File: src/rtl/phased_clk_pkg.sv
// rtl/phased_clk_pkg.sv - shared types, constants and helpers for the phased clock generator
//
// Purpose : FSM state type, default widths/reset values and the half-period
//           clamp used by phased_clk_gen and pclk_channel.
// Ports   : none (package)
package phased_clk_pkg;

  typedef enum logic [1:0] {
    IDLE  = 2'd0,
    ALIGN = 2'd1,
    RUN   = 2'd2
  } state_t;

  localparam int CW_DEF   = 10;
  localparam int HALF_DEF = 875;

  // A programmed half period of 0 would never toggle; run it as 1 (clk/2).
  function automatic int unsigned clamp_half(input int unsigned half);
    return (half == 32'd0) ? 32'd1 : half;
  endfunction

endpackage

File: src/rtl/pclk_channel.sv
// rtl/pclk_channel.sv - one output channel: start-delay down-counter plus half-period toggle
//
// Purpose : Holds clk_o low for p cycles after load, then raises it and
//           toggles it every h cycles while run is high.
// Ports   : clk, rst (async, active-low)
//           load     - capture p, hold output low (start edge)
//           run      - count (ALIGN or RUN)
//           clear    - force output low and zero all counters (highest priority)
//           h        - effective half period, already clamped to >= 1
//           p        - start delay, sampled only on load
//           clk_o    - phased square wave
//           released - channel has risen, or rises on this edge
module pclk_channel #(
  parameter int CW = 10
) (
  input  logic          clk,
  input  logic          rst,
  input  logic          load,
  input  logic          run,
  input  logic          clear,
  input  logic [CW-1:0] h,
  input  logic [CW-1:0] p,
  output logic          clk_o,
  output logic          released
);

  logic [CW-1:0] ph_cnt;
  logic [CW-1:0] half_cnt;
  logic          rel_q;

  // Combinational look-ahead so the top can enter RUN on the very edge the
  // last channel rises.
  assign released = rel_q | (ph_cnt == '0);

  always_ff @(posedge clk or negedge rst) begin
    if (!rst) begin
      ph_cnt   <= '0;
      half_cnt <= '0;
      rel_q    <= 1'b0;
      clk_o    <= 1'b0;
    end else if (clear) begin
      ph_cnt   <= '0;
      half_cnt <= '0;
      rel_q    <= 1'b0;
      clk_o    <= 1'b0;
    end else if (load) begin
      ph_cnt   <= p;
      half_cnt <= '0;
      rel_q    <= 1'b0;
      clk_o    <= 1'b0;
    end else if (run) begin
      if (!rel_q) begin
        if (ph_cnt == '0) begin
          rel_q    <= 1'b1;
          clk_o    <= 1'b1;
          half_cnt <= '0;
        end else begin
          ph_cnt <= ph_cnt - 1'b1;
        end
      end else if (half_cnt == (h - 1'b1)) begin
        // Wrap at h-1 so the counter never reaches h and cannot overflow.
        clk_o    <= ~clk_o;
        half_cnt <= '0;
      end else begin
        half_cnt <= half_cnt + 1'b1;
      end
    end
  end

endmodule

File: src/rtl/phased_clk_gen.sv
// rtl/phased_clk_gen.sv - multi-channel phased clock generator for the ultrasonic transmit array
//
// Purpose : Common divided square wave on NCH channels, each with its own
//           programmable start delay. Config lands in shadow registers and
//           is copied to the active set on start.
// Ports   : clk, rst (async, active-low)
//           div_we/div_half       - half-period shadow write (0 runs as 1)
//           ph_we/ph_ch/ph_val    - per-channel phase shadow write
//           start/stop            - burst control pulses (stop wins)
//           busy                  - registered, high in ALIGN or RUN
//           cfg_err               - 1-cycle pulse for a dropped write
//           clk_out               - phased square waves
module phased_clk_gen #(
  parameter  int NCH      = 8,
  parameter  int CW       = phased_clk_pkg::CW_DEF,
  parameter  int HALF_DEF = phased_clk_pkg::HALF_DEF,
  localparam int CHW      = (NCH > 1) ? $clog2(NCH) : 1
) (
  input  logic           clk,
  input  logic           rst,
  input  logic           div_we,
  input  logic [CW-1:0]  div_half,
  input  logic           ph_we,
  input  logic [CHW-1:0] ph_ch,
  input  logic [CW-1:0]  ph_val,
  input  logic           start,
  input  logic           stop,
  output logic           busy,
  output logic           cfg_err,
  output logic [NCH-1:0] clk_out
);

  import phased_clk_pkg::*;

  state_t         state;
  state_t         state_nx;
  logic [CW-1:0]  half_sh;
  logic [CW-1:0]  half_act;
  logic [CW-1:0]  ph_sh  [NCH];
  logic [CW-1:0]  ph_act [NCH];
  logic [CW-1:0]  ch_p   [NCH];
  logic [CW-1:0]  h_eff;
  logic [NCH-1:0] rel;
  logic           ch_load;
  logic           ch_run;
  logic           ch_clear;
  logic           idle;
  logic [CHW:0]   ph_ch_ext;
  logic           ch_ok;
  logic           wr_err;

  assign idle      = (state == IDLE);
  assign ph_ch_ext = {1'b0, ph_ch};
  assign ch_ok     = (ph_ch_ext < (CHW+1)'(NCH));
  assign wr_err    = (div_we && !idle) || (ph_we && (!idle || !ch_ok));
  assign h_eff     = CW'(clamp_half(32'(half_act)));

  // State register
  always_ff @(posedge clk or negedge rst) begin
    if (!rst) state <= IDLE;
    else      state <= state_nx;
  end

  // Next state
  always_comb begin
    state_nx = state;
    case (state)
      IDLE:    if (start && !stop) state_nx = ALIGN;
      ALIGN:   if (stop) state_nx = IDLE;
               else if (&rel) state_nx = RUN;
      RUN:     if (stop) state_nx = IDLE;
      default: state_nx = IDLE;
    endcase
  end

  // Channel control
  always_comb begin
    ch_load  = idle && start && !stop;
    ch_run   = !idle;
    ch_clear = stop || (idle && !ch_load);
  end

  // Channels load the shadow phase directly on the start edge, since the
  // active copy is only being written on that same edge.
  always_comb begin
    for (int i = 0; i < NCH; i++) begin
      ch_p[i] = ch_load ? ph_sh[i] : ph_act[i];
    end
  end

  always_ff @(posedge clk or negedge rst) begin
    if (!rst) busy <= 1'b0;
    else      busy <= (state_nx != IDLE);
  end

  always_ff @(posedge clk or negedge rst) begin
    if (!rst) begin
      half_sh  <= CW'(HALF_DEF);
      half_act <= CW'(HALF_DEF);
      cfg_err  <= 1'b0;
      for (int i = 0; i < NCH; i++) begin
        ph_sh[i]  <= '0;
        ph_act[i] <= '0;
      end
    end else begin
      cfg_err <= wr_err;
      if (div_we && idle)          half_sh     <= div_half;
      if (ph_we && idle && ch_ok)  ph_sh[ph_ch] <= ph_val;
      if (ch_load) begin
        half_act <= half_sh;
        for (int i = 0; i < NCH; i++) ph_act[i] <= ph_sh[i];
      end
    end
  end

  for (genvar i = 0; i < NCH; i++) begin : g_ch
    pclk_channel #(.CW(CW)) u_ch (
      .clk      (clk),
      .rst      (rst),
      .load     (ch_load),
      .run      (ch_run),
      .clear    (ch_clear),
      .h        (h_eff),
      .p        (ch_p[i]),
      .clk_o    (clk_out[i]),
      .released (rel[i])
    );
  end

endmodule

File: config.mk
export PLATFORM = ihp-sg13g2
export DESIGN_NAME = phased_clk_gen
export DESIGN_NICKNAME = d
export VERILOG_FILES = /design/src/rtl/phased_clk_pkg.sv /design/src/rtl/pclk_channel.sv /design/src/rtl/phased_clk_gen.sv
export SDC_FILE = /design/constraint.sdc
export NUM_CORES = 1
export LEC_CHECK = 0
export BUFFER_PORTS_ARGS = -buffer_cell sg13g2_buf_2
export CORE_AREA = 25 25 213 356
export CTS_BUF_LIST = sg13g2_buf_16
export DETAILED_ROUTE_END_ITERATION = 6
export DIE_AREA = 0 0 238 381
export PLACE_DENSITY = 0.78
export SLEW_MARGIN = 20
export SYNTH_ARGS = -nofsm -noshare
export SYNTH_HDL_FRONTEND = slang
export SYNTH_HIERARCHICAL = 1
export SYNTH_SLANG_ARGS = --single-unit
File: constraint.sdc
create_clock -name clk -period 3.85 [get_ports clk]
set_input_delay 0.77 -clock clk [delete_from_list [all_inputs] [get_ports clk]]
set_output_delay 0.77 -clock clk [all_outputs]
set_load 0.05 [all_outputs]
==> results of run 1 <==
==> through the flow <==
| step | hold WS, ns | util, % | total power [W] | area, sq um |
|---|---|---|---|---|
| after CTS | 0.303 | 64.7 | 0.0125 | 39800 |
| after floorplan | 0.261 | - | 0.00845 | 36600 |
| after detailed placement | 0.298 | 60.5 | 0.00920 | 37200 |
| final | 0.301 | 64.7 | 0.0124 | 39800 |
| after global routing | 0.317 | 64.7 | 0.0129 | 39800 |
| after global placement | 0.290 | 60.5 | 0.00908 | 37200 |
==> kinds of logic after synthesis <==
family	Yosys count	synth area share (%)
AO/OA/AOI/OAI	261	7.21
buffers and inverters	196	5.26
flip-flops	360	48.2
multiplexers	215	10.7
AND/OR/NAND/NOR	994	25.3
XOR/XNOR	82	3.25
==> where the power goes <==
part / switching, W / internal, W / total (W)
Clock: 0.00108 / 0.00215 / 0.00323
Sequential: 0.000308 / 0.00626 / 0.00657
Combinational: 0.00148 / 0.00117 / 0.00264
Total: 0.00287 / 0.00957 / 0.0124
==> synth_stat cells <==
| cell type | number | area, sq um |
|---|---|---|
| and4_1 | 17 | 247 |
| nand3_1 | 189 | 1710 |
| and3_1 | 15 | 191 |
| a21o_1 | 15 | 191 |
| nand4_1 | 123 | 1340 |
| nor2b_2 | 8 | 102 |
| or2_1 | 24 | 218 |
| buf_4 | 35 | 508 |
| xor2_1 | 58 | 842 |
| a221oi_1 | 28 | 406 |
| inv_1 | 89 | 484 |
| nor2b_1 | 58 | 526 |
| nand3b_1 | 2 | 25.4 |
| buf_2 | 22 | 200 |
| a21oi_2 | 8 | 116 |
| mux2_2 | 14 | 279 |
| nand2_1 | 152 | 1100 |
| inv_8 | 1 | 18.1 |
| nand2b_2 | 8 | 116 |
| and2_1 | 4 | 36.3 |
| nor4_1 | 26 | 283 |
| o21ai_1 | 105 | 953 |
| nor2_2 | 8 | 87.1 |
| mux2_1 | 201 | 3650 |
| nor4_2 | 20 | 435 |
| xnor2_1 | 24 | 348 |
| a22oi_1 | 10 | 108 |
| nor2_1 | 148 | 1070 |
| nand2b_1 | 80 | 726 |
| or4_1 | 2 | 29.0 |
| a21oi_1 | 95 | 862 |
| buf_8 | 22 | 519 |
| nor3_1 | 105 | 953 |
| or3_1 | 3 | 38.1 |
| buf_1 | 27 | 196 |
| nand2_2 | 2 | 21.8 |
| dfrbpq_1 | 360 | 17600 |
==> registers in the layout, summed over array words and instances (netlist names) <==
signal	flops
g_ch.u_ch/half_cnt	80
g_ch.u_ch/ph_cnt	80
ph_act	80
ph_sh	80
half_act	10
half_sh	10
g_ch.u_ch/clk_o	8
g_ch.u_ch/rel_q	8
state	2
busy	1
cfg_err	1
==> cell type report <==
class / instances / share of cell area [%]
multi-input cells: 1552 / 42.7
flip-flops and latches: 360 / 44.3
repair buffers: 276 / 5.20
clock buffers: 57 / 6.49
inverters: 90 / 1.26
==> worst max-delay path by stage <==
stage,start,endpoint,slack [ns],cells past startpoint
after global routing,state[1],g_ch[0].u_ch/ph_cnt[5],0.86,12
after detailed placement,stop,g_ch[0].u_ch/ph_cnt[5],0.88,12
after global placement,stop,g_ch[2].u_ch/ph_cnt[5],1.02,12
final,state[1],g_ch[0].u_ch/ph_cnt[5],1.14,12
after CTS,state[1],g_ch[0].u_ch/ph_cnt[5],1.11,12
after floorplan,half_act[2],g_ch[0].u_ch/half_cnt[5],1.17,12
==> worst max-delay path: stages (launching register included) <==
cell and delay [ns]:
dfrbpq_1 0.19, nor2_2 0.12, buf_1 0.26, nand3_1 0.52, inv_1 0.21, buf_1 0.19
buf_1 0.16, buf_1 0.15, buf_1 0.18, buf_1 0.19, buf_1 0.19, nor2_1 0.07
a221oi_1 0.14
==> metal layers <==
| metal | vias to the layer above | global-route usage, % | routed length, um | share of wire, % |
|---|---|---|---|---|
| Metal4 | 0 | 0.302 | 3770 | 5.7 |
| Metal1 | 8264 | - | - | - |
| Metal2 | 7657 | 27.5 | 38300 | 58 |
| Metal5 | - | 0 | 0 | 0 |
| Metal3 | 614 | 12.1 | 24400 | 37 |
==> flow_summary_export.csv, run 1 <==
group,metric,value,unit
global_route,grt_max_degree,9,
final_layout,fin_nets,2363,
route,route.vias.total,16500,
final_layout,final_common_cell,"dfrbpq_1",
sta,timing.final.crit_share,70.5,%
global_route,grt_pass1_vias,15600,
global_route,grt_overflow,0,
final_layout,seq_area,0.0176,sq mm
clock_tree,cts_buffers,54,
place,place_inst,2278,
logic_synthesis,synth_area,0.0366,sq mm
die,die_h,381,um
sta,tns,0,ns
clock_tree,clk_latency,0.28,ns
setup_path,reg2reg_depth,12,
status,status,"completed",
sta,rsz0062_at_grt,"false",
die,fp-row-count,87,
setup_path,reg2reg_to,"g_ch[0].u_ch/ph_cnt[5]",
global_route,grt_use_total,9.52,%
route,drt-initial-drc-count,1137,
sta,finClkSkew,0.00975,ns
route,drc,0,
place,dpl.hpwl,50500,um
worst_hold_path,hold_end,"half_sh[5]",
setup_path,cp_max_fo,8,
logic_synthesis,synth_cells,2108,
route,avgViaCountPerCell,7.08,
clock_tree,cts_buffer_depth,3,
setup_path,r2r_setup_slack,1.14,ns
setup_path,critPathCaptureType,"flop",
logic_synthesis,yosysUniqueCellTypes,37,
final_layout,final_cell_mix,"dfrbpq_1 (360), buf_1 (238), mux2_1 (201)",
sta,finalCriticalPeriod,2.71,ns
clock_tree,cts_resized,0,
setup_path,required,3.99,ns
die,fp.coreArea,0.0616,sq mm
pwr,p_leak,1620,nW
place,io_buffer_count,38,
clock_tree,cts_setup_buffers,0,
die,die_area,0.0907,sq mm
die,pin_count,39,
final_layout,post_route_cells_drive_above_1_share,7.02,%
die,start_util,59.4,%
logic_synthesis,synth_nets,2137,
route,routed_wl,66500,um
setup_path,worst_setup_path_start_kind,"flop",
clock_tree,cts-root-buf,"buf_16",
logic_synthesis,synth.avg_cell_area,17.4,sq um
clock_tree,hold_buffers,0,
sta,setup_viol,0,
pwr,peakVddDrop,0.00771,V
worst_hold_path,hp-class,"flop to flop",
die,nWellTaps,0,
route,wire_per_inst,28.5,um
final_layout,stdcell_count,2335,
logic_synthesis,synth-seq-cells,360,
sta,drv_fanout,0,
final_layout,multiInputGateArea,0.0170,sq mm
sta,slew_viol_final,0,
logic_synthesis,seq_area_frac_synth,48.2,%
run,timing.max_cap.violations,0,
worst_hold_path,whs_path_depth,2,
sta,max_freq,368,MHz
place,gp_congestion,0.491,
clock_tree,clkTransAtPathRegs,0.03,ns
route,ant_nets,0,
clock_tree,cts_tree,"done",
global_route,grt_pass1_wl,105000,um
sta,final-hold-violation-count,0,
route,firstDrtPassIters,5,
global_route,antenna_found_initial,0,
setup_path,critical_path_class,"flop to flop",
setup_path,r2r_start,"state[1]",
setup_path,worstPathArrival,2.85,ns
clock_tree,htree_levels,3,
sta,slew_headroom,78.6,%
clock_tree,clock-sinks,360,
final_layout,syn_to_final_growth,8.84,%
place,preCtsSetupSlack,0.878,ns
final_layout,diodes,0,
sta,max_slew.worst_pin.slew,0.535,ns
pwr,power.density,313,mW/mm^2
final_layout,fillCellCount,2874,
logic_synthesis,yosysWarnings,11,
die,die_w,238,um
worst_hold_path,hp-start,"half_sh[5]",
sta,fin_ws,1.14,ns
Power figures use the tool's default switching activity.
==> run 2: changes to the inputs <==
==> constraint.sdc (replaced) <==
create_clock -name clk -period 2.59 [get_ports clk]
set_input_delay 0.518 -clock clk [delete_from_list [all_inputs] [get_ports clk]]
set_output_delay 0.518 -clock clk [all_outputs]
set_load 0.05 [all_outputs]
==> flow_summary_export.csv, run 2 (synthesized netlist as in run 1, its figures left out) <==
group,metric,value,unit
pwr,comb_power_share,21.5,%
sta,finClkSkew,0.0128,ns
route,drc,0,
pwr,power_frac_seq,52.6,%
global_route,grt_pass1_vias,15800,
setup_path,cp_max_fo,8,
sta,setup_viol,0,
global_route,grt_pass1_wl,109000,um
place,gp_congestion,0.491,
sta,rsz0062_at_grt,"false",
final_layout,post_route_cells_drive_above_1_share,7.67,%
clock_tree,htree_levels,3,
pwr,p_leak,1610,nW
final_layout,final_common_cell,"dfrbpq_1",
route,drt-initial-drc-count,1286,
clock_tree,clk_latency,0.28,ns
worst_hold_path,hp-class,"flop to flop",
global_route,grt_max_degree,9,
status,status,"completed",
die,nWellTaps,0,
die,die_h,381,um
sta,timing.final.crit_share,88.6,%
setup_path,worst_setup_path_start_kind,"flop",
pwr,pwr-share-clk,25.9,%
setup_path,critPathCaptureType,"flop",
setup_path,critical_path_class,"flop to flop",
route,ant_nets,0,
final_layout,final_cell_mix,"dfrbpq_1 (360), buf_1 (235), mux2_1 (201)",
pwr,p_sw_share,23.2,%
clock_tree,cts_setup_buffers,0,
route,firstDrtPassIters,5,
place,io_buffer_count,38,
route,routed_wl,68900,um
global_route,antenna_found_initial,0,
die,fp-row-count,87,
clock_tree,clkTransAtPathRegs,0.03,ns
clock_tree,cts_resized,0,
die,die_w,238,um
sta,slew_headroom,81.5,%
pwr,switchingPower,0.00430,W
clock_tree,cts-root-buf,"buf_16",
route,avgViaCountPerCell,7.16,
setup_path,required,2.75,ns
route,wire_per_inst,29.3,um
sta,drv_fanout,0,
die,pin_count,39,
sta,final-hold-violation-count,0,
final_layout,diodes,0,
pwr,internal-power,0.0143,W
clock_tree,cts_tree,"done",
final_layout,fin_nets,2375,
global_route,grt_use_total,9.88,%
final_layout,fillCellCount,2898,
sta,max_freq,436,MHz
die,die_area,0.0907,sq mm
run,timing.max_cap.violations,0,
sta,max_slew.worst_pin.slew,0.463,ns
place,dpl.hpwl,52100,um
clock_tree,cts_buffer_depth,3,
sta,slew_viol_final,0,
global_route,grt_overflow,0,
die,fp.coreArea,0.0616,sq mm
final_layout,final_util,64.9,%
die,start_util,59.4,%
setup_path,worstPathArrival,2.46,ns
pwr,power.density,464,mW/mm^2
sta,tns,0,ns
clock_tree,hold_buffers,0,
sta,finalCriticalPeriod,2.29,ns
final_layout,syn_to_final_growth,9.26,%
route,route.vias.total,16800,
clock_tree,clock-sinks,360,
pwr,peakVddDrop,0.00387,V
clock_tree,cts_buffers,54,
==> run 2: changes by cell type in the layout (fill, tap and decap cells not counted), sizes merged <==
cell,delta
buf,+12
==> run 2: area by class of cell <==
| type | count | area [sq um] | share of cell area (%) |
|---|---|---|---|
| sequential | 360 | 17600 | 44.1 |
| multi-input combinational | 1552 | 17000 | 42.6 |
| timing repair buffer | 288 | 2220 | 5.56 |
| clock buffer | 57 | 2590 | 6.47 |
| inverter | 90 | 503 | 1.26 |
==> run 2: critical path: stages (launching register included) <==
cell and delay [ns]:
dfrbpq_1 0.22, nor3_1 0.14, nand4_1 0.18, nand2_2 0.15, buf_2 0.14, buf_1 0.20
nor2_1 0.11, mux2_2 0.16, a21oi_1 0.07, a221oi_1 0.14, nand3_1 0.29, buf_1 0.20
nand4_1 0.08, nand3_1 0.08
==> run 2: routing by layer <==
metal	vias to the layer above	GRT usage, %	wire, um	share of wire, %
Metal1	8288	-	-	-
Metal2	7790	28.5	39000	57
Metal3	717	12.3	25100	36
Metal4	4	0.651	4760	6.9
Metal5	-	0	31	0.045
==> run 2: through the flow <==
step / setup slack (ns) / total power, W / cell area [sq um] / instances / hold WS [ns]
2_1_floorplan: 0.237 / 0.0126 / 36600 / 2108 / 0.261
3_3_place_gp: 0.466 / 0.0135 / 37400 / 2290 / 0.276
3_5_place_dp: 0.339 / 0.0137 / 37400 / 2290 / 0.285
4_1_cts: 0.346 / 0.0186 / 40000 / 2347 / 0.305
5_1_grt: 0.0535 / 0.0192 / 40000 / 2347 / 0.290
6_report: 0.295 / 0.0186 / 40000 / 2347 / 0.299
==> run 2: worst paths after layout <==
kind,from,end,slack (ns),cells after the start
worst max-delay path,half_act[2],g_ch[5].u_ch/half_cnt[6],0.30,13
worst min-delay path,half_sh[5],half_sh[5],0.30,2
worst max register to register,half_act[2],g_ch[5].u_ch/half_cnt[6],0.30,13
worst min register to register,half_sh[5],half_sh[5],0.30,2
max in group asynchronous,rst,ph_sh[28],1.24,5
min in group asynchronous,rst,ph_sh[58],0.63,2
==> run 2: power by group through the flow <==
| stage | Combinational (W) | Clock [W] | Sequential, W |
|---|---|---|---|
| 4_1_cts | 0.00397 | 0.00484 | 0.00976 |
| 5_1_grt | 0.00437 | 0.00504 | 0.00984 |
| 3_3_place_gp | 0.00378 | 0 | 0.00975 |
| 3_5_place_dp | 0.00390 | 0 | 0.00980 |
| 2_1_floorplan | 0.00282 | 0 | 0.00974 |
| 6_report | 0.00399 | 0.00481 | 0.00975 |
==> run 3: changes to the inputs <==
--- a/config.mk
+++ b/config.mk
@@ -11,6 +11,7 @@
 export DETAILED_ROUTE_END_ITERATION = 6
 export DIE_AREA = 0 0 238 381
 export PLACE_DENSITY = 0.78
+export REMOVE_ABC_BUFFERS = 1
 export SLEW_MARGIN = 20
 export SYNTH_ARGS = -nofsm -noshare
 export SYNTH_HDL_FRONTEND = slang
==> flow_summary_export.csv, run 3 (synthesized netlist as in run 1, its figures left out) <==
group,metric,value,unit
status,status,"completed",
route,wl_metal3,25400,um
final_layout,final_common_cell,"dfrbpq_1",
sta,tns,0,ns
setup_path,r2r_start,"half_act[2]",
pwr,peakVddDrop,0.00429,V
global_route,grt_overflow,0,
route,metal4_length,4520,um
route,drc,0,
die,pin_count,39,
final_layout,final_cell_mix,"dfrbpq_1 (360), buf_1 (231), mux2_1 (201)",
sta,timing.hold.ws,0.300,ns
setup_path,crit_buf_inv,1,
sta,setup_viol,0,
clock_tree,hold_buffers,0,
global_route,grt_use_total,9.84,%
global_route,grt_pass1_wl,108000,um
route,wire_per_inst,29.2,um
sta,max_freq,423,MHz
pwr,p_leak,1600,nW
clock_tree,clkTransAtPathRegs,0.03,ns
sta,drv_fanout,0,
global_route,grt_pass1_vias,16000,
sta,final-hold-violation-count,0,
setup_path,crit_family,"simple AND/OR/NAND/NOR gates",
final_layout,post_route_cells_drive_above_1_share,7.68,%
run,timing.max_cap.violations,0,
clock_tree,clock-sinks,360,
pwr,power.density,464,mW/mm^2
setup_path,reg2reg_to,"g_ch[0].u_ch/half_cnt[1]",
setup_path,critical_path_class,"flop to flop",
worst_hold_path,whs_path_depth,2,
place,io_buffer_count,38,
worst_hold_path,hp-class,"flop to flop",
die,fp.coreArea,0.0616,sq mm
clock_tree,cts_buffer_depth,3,
die,nWellTaps,0,
final_layout,syn_to_final_growth,9.12,%
place,gp_congestion,0.489,
clock_tree,cts-root-buf,"buf_16",
route,top_layer,"Metal5",
worst_hold_path,hp-start,"half_sh[3]",
die,fp-row-count,87,
setup_path,worst_setup_path_start_kind,"flop",
setup_path,reg2reg_depth,11,
route,ant_nets,0,
global_route,grt_max_degree,9,
route,routed_wl,68400,um
clock_tree,htree_levels,3,
die,die_h,381,um
setup_path,cp_max_fo,8,
die,start_util,59.4,%
die,die_w,238,um
clock_tree,cts_resized,0,
sta,finClkSkew,0.00781,ns
final_layout,fillCellCount,2944,
clock_tree,cts_setup_buffers,0,
route,avgViaCountPerCell,7.12,
global_route,antenna_found_initial,0,
route,route.vias.total,16700,
clock_tree,clk_latency,0.28,ns
sta,max_slew.worst_pin.slew,0.541,ns
sta,slew_headroom,78.4,%
clock_tree,cts_buffers,54,
sta,slew_viol_final,0,
sta,timing.final.crit_share,91.4,%
sta,finalCriticalPeriod,2.37,ns
setup_path,critPathCaptureType,"flop",
final_layout,fin_nets,2372,
setup_path,worstPathArrival,2.51,ns
die,die_area,0.0907,sq mm
setup_path,slowest_stage,"nor4_2",
setup_path,required,2.74,ns
clock_tree,cts_tree,"done",
sta,rsz0062_at_grt,"false",
route,firstDrtPassIters,5,
setup_path,path_cells,"nor3_1 > nand4_1 > nand2_1 > nor4_2 > nor2b_2 > nand2b_2 > a221oi_1 > nand3_1 > buf_1 > nand4_1 > nand3_1",
worst_hold_path,hold_end,"half_sh[3]",
setup_path,max_stage_delay,0.32,ns
setup_path,r2r_setup_slack,0.22,ns
final_layout,diodes,0,
route,drt-initial-drc-count,1098,
place,dpl.hpwl,51900,um
route,drt-metal2-wl,38500,um
## run 3: cell types whose count changed in the layout (fill, tap and decap cells not counted), sizes merged
cell	previous run	this run
buf	345	342
## run 3: stage by stage
step | cell area (sq um) | total power, W | cells | utilization (%) | setup WS, ns
4_1_cts | 39900 | 0.0185 | 2344 | 64.8 | 0.304
6_report | 39900 | 0.0185 | 2344 | 64.8 | 0.224
2_1_floorplan | 35200 | 0.0126 | 2002 | - | -5.29
5_1_grt | 39900 | 0.0192 | 2344 | 64.8 | 0.0902
3_5_place_dp | 37300 | 0.0137 | 2287 | 60.6 | 0.345
3_3_place_gp | 37300 | 0.0135 | 2287 | 60.6 | 0.459
## run 3: report_power, final
group          internal, W  switching, W  total, W
logic              0.00175       0.00220   0.00394
registers          0.00930      0.000447   0.00975
clock network      0.00320       0.00161   0.00481
total               0.0142       0.00426    0.0185
## run 3: worst reg2reg max path: cells and delay by family (launching register included)
family	cells	stage delay [ns]
AND/OR/NAND/NOR	9	1.53
flip-flops	1	0.27
buffers and inverters	1	0.21
AO/OA/AOI/OAI	1	0.23
## run 3: how the worst max path moves through the flow
stage / startpoint / endpoint / slack (ns) / cells past startpoint
floorplan: stop / g_ch[0].u_ch/half_cnt[5] / -5.29 / 9
global placement: half_act[2] / g_ch[5].u_ch/half_cnt[1] / 0.46 / 12
detailed placement: half_act[2] / g_ch[4].u_ch/half_cnt[6] / 0.34 / 12
CTS: half_act[2] / g_ch[0].u_ch/half_cnt[1] / 0.30 / 11
global route: half_act[2] / g_ch[0].u_ch/half_cnt[1] / 0.09 / 11
finish: half_act[2] / g_ch[0].u_ch/half_cnt[1] / 0.22 / 11
## run 3: cell type report
cell class / instances / area (sq um) / area share, %
sequential: 360 / 17600 / 44.2
timing repair buffer: 285 / 2170 / 5.44
inverter: 90 / 503 / 1.26
clock buffer: 57 / 2590 / 6.48
multi-input combinational: 1552 / 17000 / 42.6
## run 3: layer usage
| layer | vias up | GRT usage (%) |
|---|---|---|
| Metal3 | 691 | 12.6 |
| Metal4 | 2 | 0.623 |
| Metal1 | 8292 | - |
| Metal5 | - | 0 |
| Metal2 | 7715 | 28.1 |
